Note: the PDK is modified. The flow below ran on IHP SG13G2 with a modified .lib file, in which the cells' delays, pin capacitances and power were randomly rescaled. The results are therefore not those of the original IHP SG13G2. The other PDK files (.lef, .gds, wire RC) are unchanged.

===== src/rtl/fifo_read_unpacker_if.sv =====
// fifo_read_unpacker_if: FIFO wide-read port plus single-word output stream.
interface fifo_read_unpacker_if #(
    parameter int NUM_BIT  = 4,
    parameter int PAR_READ = 2
);
    logic                        fifo_valid;
    logic [PAR_READ*NUM_BIT-1:0] fifo_dout;
    logic                        fifo_ren;
    logic                        flush;
    logic [NUM_BIT-1:0]          dout;
    logic                        dout_valid;
    logic                        dout_ready;
    logic                        busy;

    modport master (
        output fifo_valid, fifo_dout, flush, dout_ready,
        input  fifo_ren, dout, dout_valid, busy
    );

    modport slave (
        input  fifo_valid, fifo_dout, flush, dout_ready,
        output fifo_ren, dout, dout_valid, busy
    );
endinterface


===== src/rtl/fifo_read_unpacker.sv =====
// fifo_read_unpacker: pops PAR_READ words from the FIFO and streams them out one per beat.
module fifo_read_unpacker #(
    parameter int NUM_BIT  = 4,
    parameter int PAR_READ = 2
) (
    input logic                 i_clk,
    input logic                 i_rst_n,
    fifo_read_unpacker_if.slave io
);
    localparam int IW = $clog2(PAR_READ);

    typedef enum logic {IDLE, SHIFT} state_t;

    state_t                            r_state;
    logic [IW-1:0]                     r_idx;
    logic [PAR_READ-1:0][NUM_BIT-1:0]  r_hold;
    logic                              w_last;
    logic                              w_accept;
    logic                              w_ren;

    assign w_last   = r_idx == IW'(PAR_READ - 1);
    assign w_accept = (r_state == SHIFT) && io.dout_ready;
    // reset gating keeps the pop strobe low while rst_n is held, independent of state
    assign w_ren    = i_rst_n && !io.flush && io.fifo_valid &&
                      ((r_state == IDLE) || (w_last && w_accept));

    assign io.fifo_ren   = w_ren;
    assign io.dout_valid = r_state == SHIFT;
    assign io.busy       = r_state == SHIFT;
    assign io.dout       = (r_state == SHIFT) ? r_hold[r_idx] : '0;

    always_ff @(posedge i_clk or negedge i_rst_n) begin
        if (!i_rst_n) begin
            r_state <= IDLE;
            r_idx   <= '0;
            r_hold  <= '0;
        end else if (io.flush) begin
            r_state <= IDLE;
            r_idx   <= '0;
        end else if (w_ren) begin
            r_hold  <= io.fifo_dout;
            r_idx   <= '0;
            r_state <= SHIFT;
        end else if (w_accept) begin
            if (w_last) r_state <= IDLE;
            else        r_idx   <= r_idx + IW'(1);
        end
    end
endmodule


===== src/flat_wrapper.sv =====
// flat-port wrapper written by rule: the top's interface ports become plain ports
module fifo_read_unpacker_flat 
#(
    parameter int NUM_BIT  = 4,
    parameter int PAR_READ = 2
)
  (i_clk, i_rst_n, io_fifo_valid, io_fifo_dout, io_flush, io_dout_ready, io_fifo_ren, io_dout, io_dout_valid, io_busy);
  fifo_read_unpacker_if #(.NUM_BIT(NUM_BIT), .PAR_READ(PAR_READ)) io_i ();
  input logic i_clk;
  input logic i_rst_n;
  input wire logic [$bits(io_i.fifo_valid)-1:0] io_fifo_valid;
  input wire logic [$bits(io_i.fifo_dout)-1:0] io_fifo_dout;
  input wire logic [$bits(io_i.flush)-1:0] io_flush;
  input wire logic [$bits(io_i.dout_ready)-1:0] io_dout_ready;
  output wire logic [$bits(io_i.fifo_ren)-1:0] io_fifo_ren;
  output wire logic [$bits(io_i.dout)-1:0] io_dout;
  output wire logic [$bits(io_i.dout_valid)-1:0] io_dout_valid;
  output wire logic [$bits(io_i.busy)-1:0] io_busy;
  assign io_i.fifo_valid = io_fifo_valid;
  assign io_i.fifo_dout = io_fifo_dout;
  assign io_i.flush = io_flush;
  assign io_i.dout_ready = io_dout_ready;
  assign io_fifo_ren = io_i.fifo_ren;
  assign io_dout = io_i.dout;
  assign io_dout_valid = io_i.dout_valid;
  assign io_busy = io_i.busy;
  fifo_read_unpacker #(.NUM_BIT(NUM_BIT), .PAR_READ(PAR_READ)) u_core (.i_clk(i_clk), .i_rst_n(i_rst_n), .io(io_i));
endmodule

===== config.mk =====
export PLATFORM = ihp-sg13g2
export DESIGN_NAME = fifo_read_unpacker_flat
export DESIGN_NICKNAME = d
export VERILOG_FILES = /design/src/rtl/fifo_read_unpacker_if.sv /design/src/rtl/fifo_read_unpacker.sv /design/src/flat_wrapper.sv
export SDC_FILE = /design/constraint.sdc
export NUM_CORES = 1
export LEC_CHECK = 0
export BUFFER_PORTS_ARGS = -buffer_cell sg13g2_buf_2
export CORE_AREA = 18 18 81 84
export CTS_CLUSTER_DIAMETER = 150
export DETAILED_ROUTE_END_ITERATION = 7
export DIE_AREA = 0 0 99 102
export LIB_FILES = /design/modified/sg13g2_stdcell_typ_1p20V_25C.lib
export REMOVE_ABC_BUFFERS = 1
export SLEW_MARGIN = 10
export SYNTH_ARGS = -nofsm -noshare
export SYNTH_HDL_FRONTEND = slang
export SYNTH_SLANG_ARGS = --single-unit

===== constraint.sdc =====
create_clock -name i_clk -period 1.78 [get_ports i_clk]
set_input_delay 0.356 -clock i_clk [delete_from_list [all_inputs] [get_ports i_clk]]
set_output_delay 0.356 -clock i_clk [all_outputs]
set_load 0.02 [all_outputs]

===== ihp-sg13g2_excerpts/config.mk =====
# From ihp-sg13g2/config.mk (excerpt)
# The design's config.mk overrides what is set with ?=.
export DONT_USE_CELLS += \
sg13g2_lgcp_1 \
sg13g2_sighold \
sg13g2_slgcp_1 \
sg13g2_dfrbp_2
export CORE_MARGIN ?= 17.5
export PLACE_DENSITY ?= 0.65
export MIN_ROUTING_LAYER    ?= Metal2
export MAX_ROUTING_LAYER    ?= Metal5

===== ihp-sg13g2_excerpts/tech.lef =====
# From ihp-sg13g2/lef/sg13g2_tech.lef (excerpt)
LAYER Metal2
  TYPE ROUTING ;
  DIRECTION VERTICAL ;
  PITCH 0.48 ;
  WIDTH 0.20 ;
END Metal2
LAYER Metal3
  TYPE ROUTING ;
  DIRECTION HORIZONTAL ;
  PITCH 0.42 ;
  WIDTH 0.20 ;
END Metal3
LAYER Metal4
  TYPE ROUTING ;
  DIRECTION VERTICAL ;
  PITCH 0.48 ;
  WIDTH 0.20 ;
END Metal4
LAYER Metal5
  TYPE ROUTING ;
  DIRECTION HORIZONTAL ;
  PITCH 0.42 ;
  WIDTH 0.20 ;
END Metal5
# From ihp-sg13g2/lef/sg13g2_stdcell.lef (excerpt)
SITE CoreSite
  CLASS CORE ;
  SIZE 0.48 BY 3.78 ;
END CoreSite

===== ihp-sg13g2_excerpts/setRC.tcl =====
# From ihp-sg13g2/setRC.tcl (excerpt)
# Resistance in kohm and capacitance in pF, per um of wire. Final timing uses extracted values instead.
set_layer_rc -layer Metal2 -resistance 2.53519E-03 -capacitance 1.69121E-04
set_layer_rc -layer Metal3 -resistance 1.54329E-03 -capacitance 1.82832E-04
set_layer_rc -layer Metal4 -resistance 6.31424E-04 -capacitance 1.66454E-04
set_layer_rc -layer Metal5 -resistance 6.84051E-04 -capacitance 8.57431E-05
set_wire_rc -signal -resistance 2.07259E-03 -capacitance 1.73072E-04
set_wire_rc -clock -resistance 2.48603E-03 -capacitance 1.44812E-04

===== ihp-sg13g2_excerpts/modified/cells.lib =====
/* Modified .lib (not the original IHP SG13G2 values) */
/* An excerpt, not the whole library; the values are the modified ones that the flow read. It holds,
   for a selection of cell families, the type with the most total area after synthesis. It also
   covers part of the worst setup path after synthesis. Delay tables are given for some arcs of that
   path, cut to the rows and columns near its slews and loads. Where several tables fit an arc's
   edges, the slowest sets its delay; tables that set no delay on this path are left out. The other
   tables are samples, cut to their first index points. Other cells, attributes and tables are
   omitted. */
/* /design/modified/sg13g2_stdcell_typ_1p20V_25C.lib (modified) */
library (sg13g2_stdcell_typ_1p20V_25C) {
  delay_model : table_lookup;
  capacitive_load_unit (1,pf);
  leakage_power_unit : "1pW";
  time_unit : "1ns";
  voltage_unit : "1V";
  input_threshold_pct_fall : 50;
  input_threshold_pct_rise : 50;
  nom_voltage : 1.2;
  output_threshold_pct_fall : 50;
  output_threshold_pct_rise : 50;
  slew_lower_threshold_pct_fall : 20;
  slew_lower_threshold_pct_rise : 20;
  slew_upper_threshold_pct_fall : 80;
  slew_upper_threshold_pct_rise : 80;
  power_lut_template (POWER_7x7ds1) {
    variable_1 : input_transition_time;
    variable_2 : total_output_net_capacitance;
  }
  lu_table_template (TIMING_DELAY_7x7ds1) {
    variable_1 : input_net_transition;
    variable_2 : total_output_net_capacitance;
  }
  power_lut_template (passive_POWER_7x1ds1) {
    variable_1 : input_transition_time;
  }
  cell (sg13g2_a21oi_2) {
    area : 14.5152;
    cell_leakage_power : 187.736;
    pin (Y) {
      direction : "output";
      function : "!((A1*A2)+B1)";
      max_capacitance : 0.6;
      timing () {
        related_pin : "B1";
        timing_sense : negative_unate;
        timing_type : combinational;
        when : "(A1 * !A2)";
        cell_rise (TIMING_DELAY_7x7ds1) {
          index_1 ("0.0186, 0.0966, 0.174");
          index_2 ("0.001, 0.0468");
          values ( \
            "0.0470331, 0.207322", \
            "0.0772835, 0.248548", \
            "0.0949676, 0.288212" \
          );
        }
      }
    }
    pin (A1) {
      direction : "input";
      capacitance : 0.006685;
    }
    pin (A2) {
      direction : "input";
      capacitance : 0.00699232;
    }
    pin (B1) {
      direction : "input";
      capacitance : 0.00648613;
    }
  }
  cell (sg13g2_and2_1) {
    area : 9.072;
    cell_leakage_power : 83.9421;
    pin (X) {
      direction : "output";
      function : "(A*B)";
      max_capacitance : 0.3;
      timing () {
        related_pin : "A";
        timing_sense : positive_unate;
        timing_type : combinational;
        cell_rise (TIMING_DELAY_7x7ds1) {
          index_1 ("0.0186, 0.0966");
          index_2 ("0.001, 0.0234");
          values ( \
            "0.0749162, 0.152643", \
            "0.111291, 0.190117" \
          );
        }
      }
    }
    pin (A) {
      direction : "input";
      capacitance : 0.00256799;
    }
    pin (B) {
      direction : "input";
      capacitance : 0.00256148;
    }
  }
  cell (sg13g2_buf_8) {
    area : 23.5872;
    cell_leakage_power : 651.129;
    pin (X) {
      direction : "output";
      function : "A";
      max_capacitance : 2.4;
      timing () {
        related_pin : "A";
        timing_sense : positive_unate;
        timing_type : combinational;
        cell_rise (TIMING_DELAY_7x7ds1) {
          index_1 ("0.0186, 0.0966");
          index_2 ("0.001, 0.1872");
          values ( \
            "0.0625748, 0.144156", \
            "0.10492, 0.187818" \
          );
        }
      }
      internal_power () {
        related_pin : "A";
        rise_power (POWER_7x7ds1) {
          index_1 ("0.0186, 0.0966");
          index_2 ("0.001, 0.1872, 0.312");
          values ( \
            "0.0324773, 0.0361917, 0.0363796", \
            "0.0318375, 0.0344077, 0.0352964" \
          );
        }
      }
    }
    pin (A) {
      direction : "input";
      capacitance : 0.0077092;
    }
  }
  cell (sg13g2_dfrbpq_1) {
    area : 48.9888;
    cell_leakage_power : 536.042;
    pin (Q) {
      direction : "output";
      function : "IQ";
      max_capacitance : 0.3;
      timing () {
        related_pin : "CLK";
        timing_sense : non_unate;
        timing_type : rising_edge;
        cell_rise (TIMING_DELAY_7x7ds1) {
          index_1 ("0.0186, 0.0966");
          index_2 ("0.001, 0.0234, 0.039");
          values ( \
            "0.14537, 0.206047, 0.246331", \
            "0.180311, 0.241523, 0.281915" \
          );
        }
      }
    }
    pin (CLK) {
      direction : "input";
      capacitance : 0.0025758;
      internal_power () {
        rise_power (passive_POWER_7x1ds1) {
          index_1 ("0.0186, 0.0966, 0.174");
          values ( \
            "0.0110468, 0.0106605, 0.0106869" \
          );
        }
      }
    }
    pin (D) {
      direction : "input";
      capacitance : 0.00132025;
    }
    pin (RESET_B) {
      direction : "input";
      capacitance : 0.00473059;
    }
    ff (IQ,IQN) {
      clear : "RESET_B'";
      clocked_on : "CLK";
      next_state : "D";
    }
  }
  cell (sg13g2_mux2_1) {
    area : 18.144;
    cell_leakage_power : 189.681;
    pin (X) {
      direction : "output";
      function : "(!S*A0)+(S*A1)";
      max_capacitance : 0.3;
      timing () {
        related_pin : "A0";
        timing_sense : positive_unate;
        timing_type : combinational;
        cell_rise (TIMING_DELAY_7x7ds1) {
          index_1 ("0.0186, 0.0966");
          index_2 ("0.001, 0.0234");
          values ( \
            "0.0738744, 0.139909", \
            "0.107082, 0.173428" \
          );
        }
      }
      internal_power () {
        related_pin : "S";
        rise_power (POWER_7x7ds1) {
          index_1 ("0.0186, 0.0966");
          index_2 ("0.001, 0.0234");
          values ( \
            "0.0087137, 0.00907908", \
            "0.00862601, 0.00897286" \
          );
        }
      }
    }
    pin (A0) {
      direction : "input";
      capacitance : 0.00322544;
    }
    pin (A1) {
      direction : "input";
      capacitance : 0.00334615;
    }
    pin (S) {
      direction : "input";
      capacitance : 0.00585836;
    }
  }
  cell (sg13g2_nand3b_1) {
    area : 12.7008;
    cell_leakage_power : 114.345;
    pin (Y) {
      direction : "output";
      function : "!(!A_N*B*C)";
      max_capacitance : 0.3;
      timing () {
        related_pin : "A_N";
        timing_sense : positive_unate;
        timing_type : combinational;
        cell_fall (TIMING_DELAY_7x7ds1) {
          index_1 ("0.0186, 0.0966");
          index_2 ("0.001, 0.0234");
          values ( \
            "0.0502577, 0.141278", \
            "0.0710879, 0.16212" \
          );
        }
      }
    }
    pin (A_N) {
      direction : "input";
      capacitance : 0.00237814;
    }
    pin (B) {
      direction : "input";
      capacitance : 0.00318121;
    }
    pin (C) {
      direction : "input";
      capacitance : 0.00319913;
    }
  }
  cell (sg13g2_nor3_1) {
    area : 9.072;
    cell_leakage_power : 70.3622;
    pin (Y) {
      direction : "output";
      function : "!(A+B+C)";
      max_capacitance : 0.3;
      timing () {
        related_pin : "A";
        timing_sense : negative_unate;
        timing_type : combinational;
        cell_rise (TIMING_DELAY_7x7ds1) {
          index_1 ("0.0186, 0.0966");
          index_2 ("0.001, 0.0234, 0.039");
          values ( \
            "0.0514336, 0.184653, 0.276135", \
            "0.0685678, 0.202999, 0.294768" \
          );
        }
      }
    }
    pin (A) {
      direction : "input";
      capacitance : 0.00316153;
    }
    pin (B) {
      direction : "input";
      capacitance : 0.00317337;
    }
    pin (C) {
      direction : "input";
      capacitance : 0.0030437;
    }
  }
}

# results with the modified .lib
# --- After elaboration in Yosys (flattened, before gate mapping) ---
# Cells that the tools add are included.
totals:
  reg_bits: 10
  input_bits: 13
  out_inout_bits: 7
  elab_cells: 30
classes:
  n_addsub: 1
  magnitude_cmp: 1
  mux: 11
  bitwise_logic: 2
  n_reduce_logical: 11
op_table:
  columns: ["op", "count"]
  rows:
  - ["$mux 4", 3]
  - ["$mux 1", 8]
  - ["$reduce_bool 3->1", 2]
  - ["$logic_and 1x1->1", 5]
  - ["$reduce_and 2->1", 2]
  - ["$lt 1x2->1 const B", 1]
  - ["$not 1->1", 2]
  - ["$add 1x1->1 const B", 1]
  - ["$logic_not 1->1", 1]
  - ["$logic_or 1x1->1", 1]

# --- Depth between registers and ports, before layout ---
logic_depth:
  depth_word: 6
  depth_mapped: 5
  depth_no_buf: 3

# --- Worst setup path after synthesis ---
# No wires, ideal clock.
synth_path:
  path_type: "input -> output"
  from: "input port io_flush"
  to: "output port io_fifo_ren"
  arrival_ns: 0.631
  required_ns: 1.424
  slack_ns: 0.793
  stages: 3
  path_buffers: 1
  cell_sequence: "nand3b_1 a21oi_2 buf_8"
synth_via:
  elab_chain_len: 4
synth_rtl:
  columns: ["item", "line", "source"]
  rows:
  - ["start, declared", "flat_wrapper.sv:13", "input wire logic [$bits(io_i.flush)-1:0] io_flush;"]
  - ["$logic_not 1->1", "fifo_read_unpacker.sv:24", "assign w_ren = i_rst_n && !io.flush && io.fifo_valid &&"]
  - ["$logic_and 1x1->1 (3 in a row)", "fifo_read_unpacker.sv:24", null]
  - ["end, declared", "flat_wrapper.sv:15", "output wire logic [$bits(io_i.fifo_ren)-1:0] io_fifo_ren;"]
# Every way passes these cells.

# --- Worst setup path in the final report ---
layout_path:
  from: "input port i_rst_n"
  to: "output port io_fifo_ren"
layout_via:
  elab_chain_len: 3
layout_rtl:
  columns: ["item", "line", "source"]
  rows:
  - ["start, declared", "flat_wrapper.sv:10", "input logic i_rst_n;"]
  - ["$logic_and 1x1->1 (3 in a row)", "fifo_read_unpacker.sv:24", null]
# Every way passes these cells.

# --- Cells and area after synthesis, for the excerpt's cell types ---
synth_cell_usage:
  columns: ["lib_cell", "count", "total_area_um2"]
  rows:
  - ["dfrbpq_1", 10, 489.9]
  - ["mux2_1", 8, 145.2]
  - ["buf_8", 2, 47.2]
  - ["and2_1", 4, 36.3]
  - ["a21oi_2", 1, 14.5]
  - ["nand3b_1", 1, 12.7]
  - ["nor3_1", 1, 9.1]
  - ["types not in the excerpt (6)", 9, 125.2]
  - ["total", 36, 879.9]

# --- Slew, load and delay along the worst setup path after synthesis ---
# No wires, ideal clock.
synth_path_start:
  path_type: "input -> output"
  port_arrival_ns: 0.3560
synth_arcs:
  columns: ["lib_cell", "arc", "edges", "input_transition_ns", "fanout", "load_pF", "arc_delay_ns", "out_arrival_ns"]
  rows:
  - ["nand3b_1", "A_N to Y", "fall to fall", 0.0000, 1, 0.0063, 0.0669, 0.4229]
  - ["a21oi_2", "B1 to Y", "fall to rise", 0.0521, 1, 0.0078, 0.0847, 0.5076]
  - ["buf_8", "A to X", "rise to rise", 0.0741, 10, 0.0705, 0.1235, 0.6311]
synth_capture:
  arrival_ns: 0.6311
  required_ns: 1.4240
  slack_ns: 0.7929

# results with the modified .lib
==> flow_summary.toml <==
[power]
power.switching_w = 0.0000840
p_leak_nw = 107
p_clk_frac = 0.140
pwr-share-comb = 0.143
swShare = 0.164
power_frac_seq = 0.717
internal_power_w = 0.000429
power_density_nw_per_um2 = 490
ir_drop_uv = 1940

[cells_and_area]
antenna_cells = 0
area_growth_pct = 19.0
drive_gt1_frac = 0.483
final_nets = 73
utilization = 0.261

[yosys]
synth_area_sq_um = 880
synth.avg_cell_area_sq_um = 24.4
syn_inst = 36
yosys_warnings = 1
synth_ff_type = "dfrbpq_1"
synth_comb_area_leader = "multiplexers"
ys_types = 13
synth_xor_area_frac = 0
synth_seq_cells = 10
ys_top_cells_by_area = "dfrbpq_1 56%, mux2_1 16%, mux2_2 9.1%, buf_8 5.4%, and2_1 4.1%"
synth.largest_area_cell = "dfrbpq_1"
synth_compound_area_frac = 0.0391
yosys.cell_count.top_type = "dfrbpq_1"
synth.top_cell.area_share = 0.557
synth_commonest_cells = "10 x dfrbpq_1, 8 x mux2_1, 4 x and2_1, 4 x mux2_2, 2 x buf_8"
muxShareOfSynthArea = 0.256
seq_area_frac_synth = 0.557
synth-simple-area-share = 0.0866

[global_route]
grt_max_degree = 9
grt_pass1_vias = 382
grt-ovfl-total = 0
grt_pass1_wl_mm = 2.40
grt_use_total = 0.0239
antenna_found_initial = 0

[setup_path]
critPathTopFamily = "buffers and inverters"
cp-end-kind = "output port"
path_cells = "buf_2 > nand3b_1 > a21oi_2 > buf_2"
path_buf_inv = 2
start_kind = "input port"
crit_top_cell = "buf_2"
critical_path_class = "in -> out"
crit_required_ns = 1.42
worstPathArrival_ns = 0.85
critPathMaxFanout = 8
slowest_delay_ns = 0.15
cp_slowest_cell = "buf_2"

[drt]
wl_metal4_microns = 78
avgRoutedWirePerCell_microns = 27.3
drt_pass1_iterations = 4
drc = 0
drt_iter0_markers = 13
wl_metal3_microns = 709
ant_nets = 0
highest_layer = "Metal4"
wl_metal2_microns = 795
via_count = 316
via_per_inst = 5.45
drt-total-wl_mm = 1.58

[cts]
clk_path_buf_depth = 2
numCtsBuffers = 3
ctsResizeCount = 0
cts_sinks = 10
cts_tree = "done"
path_clk_slew_ns = 0.06
postCtsSetupBuffers = 0
ctsHoldBuffers = 0
clock_latency_ns = 0.17
cts-root-buf = "buf_2"
cts_max_level = 1

[run_status]
status = "complete, no violations"

[floorplan]
fp.dieArea_sq_um = 10100
rows = 17
die_w_microns = 99
die_h_microns = 102
taps = 0
io_pins = 20
start_util = 0.219
coreArea_sq_um = 4010

[timing]
maxSlewViolCount = 0
timing.final.crit_share = 0.678
setup-violations-final = 0
fin_setup_tns_ns = 0
rsz0062_at_grt = "false"
post-route-min-period_ns = 1.21
worst_pin_slew_ns = 0.237
hold_viol = 0
drv_fanout = 0
max_freq_mhz = 829
slew_headroom = 0.905
finalClockSkew_ns = 0.00144

[flow_run]
cap_violations = 0

[placement]
place.gp.congestion = 0.532
io_buffers = 19

[worst_hold_path]
hp-class = "in -> reg"
-- through the flow --
stage          setup WS (ns)  cell area [sq um]  hold slack (ns)  power [W]  std cells
5_1_grt                0.477               1050            0.272   0.000538         58
4_1_cts                0.549               1050            0.294   0.000519         58
6_report               0.573               1050            0.300   0.000513         58
3_5_place_dp           0.480               1020            0.293   0.000448         55
3_3_place_gp           0.530               1020            0.290   0.000447         55
2_1_floorplan          0.696                826            0.281   0.000420         33
-- power groups by stage --
stage          sequential [W]  combinational, W   clock, W
4_1_cts              0.000369         0.0000749  0.0000751
6_report             0.000368         0.0000733  0.0000720
5_1_grt              0.000372         0.0000803  0.0000857
2_1_floorplan        0.000372         0.0000480          0
3_5_place_dp         0.000374         0.0000743          0
3_3_place_gp         0.000373         0.0000734          0
-- path summary, 6_finish.rpt --
check                                 start          endpoint  slack (ns)  cells past startpoint
max reg2reg                  u_core.io.busy  u_core.r_hold[0]        0.71                      4
max in group asynchronous           i_rst_n  u_core.r_hold[2]        1.15                      2
max                                 i_rst_n       io_fifo_ren        0.57                      4
min in group asynchronous           i_rst_n  u_core.r_hold[7]        0.42                      1
min                                io_flush    u_core.io.busy        0.30                      2
min reg2reg                u_core.r_hold[2]  u_core.r_hold[2]        0.30                      1
-- routing by layer --
metal	GRT usage	vias to the layer above
Metal1	-	180
Metal2	0.0630	129
Metal4	0	0
Metal5	0	-
Metal3	0.0353	7
-- layout make-up --
type / count / area (sq um)
multi-input cells: 23 / 336
fillers: 271 / 2960
flip-flops and latches: 10 / 490
repair buffers: 22 / 194
clock buffers: 3 / 27.2
-- cell families (layout without fill, tap and decap cells) --
logic type,Yosys count,count (layout)
compound gates,3,3
buf+inv,3,25
simple gates,8,8
flops,10,10
mux,12,12
-- registers in the layout (all words and copies together), names as in the netlist --
name            flops
u_core.r_idx        1
u_core.io.busy      1
u_core.r_hold       8
-- layout by cell type (no fill, tap or decap) --
master	instances
mux2_1	8
dfrbpq_1	10
a22oi_1	1
mux2_2	4
nor2_1	1
nand3b_1	1
a21oi_1	1
and2_1	4
nor3_1	1
nand2_2	1
buf_1	3
a21oi_2	1
buf_2	22
-- worst register-to-register path, delay by kind of cell, from the launching register on --
kind                   cells  stage delay [ns]
buffers and inverters      2             0.41
AOI/OAI and AO/OA          1             0.15
muxes                      1             0.20
DFF                        1             0.20
Power figures use the tool's default switching activity.
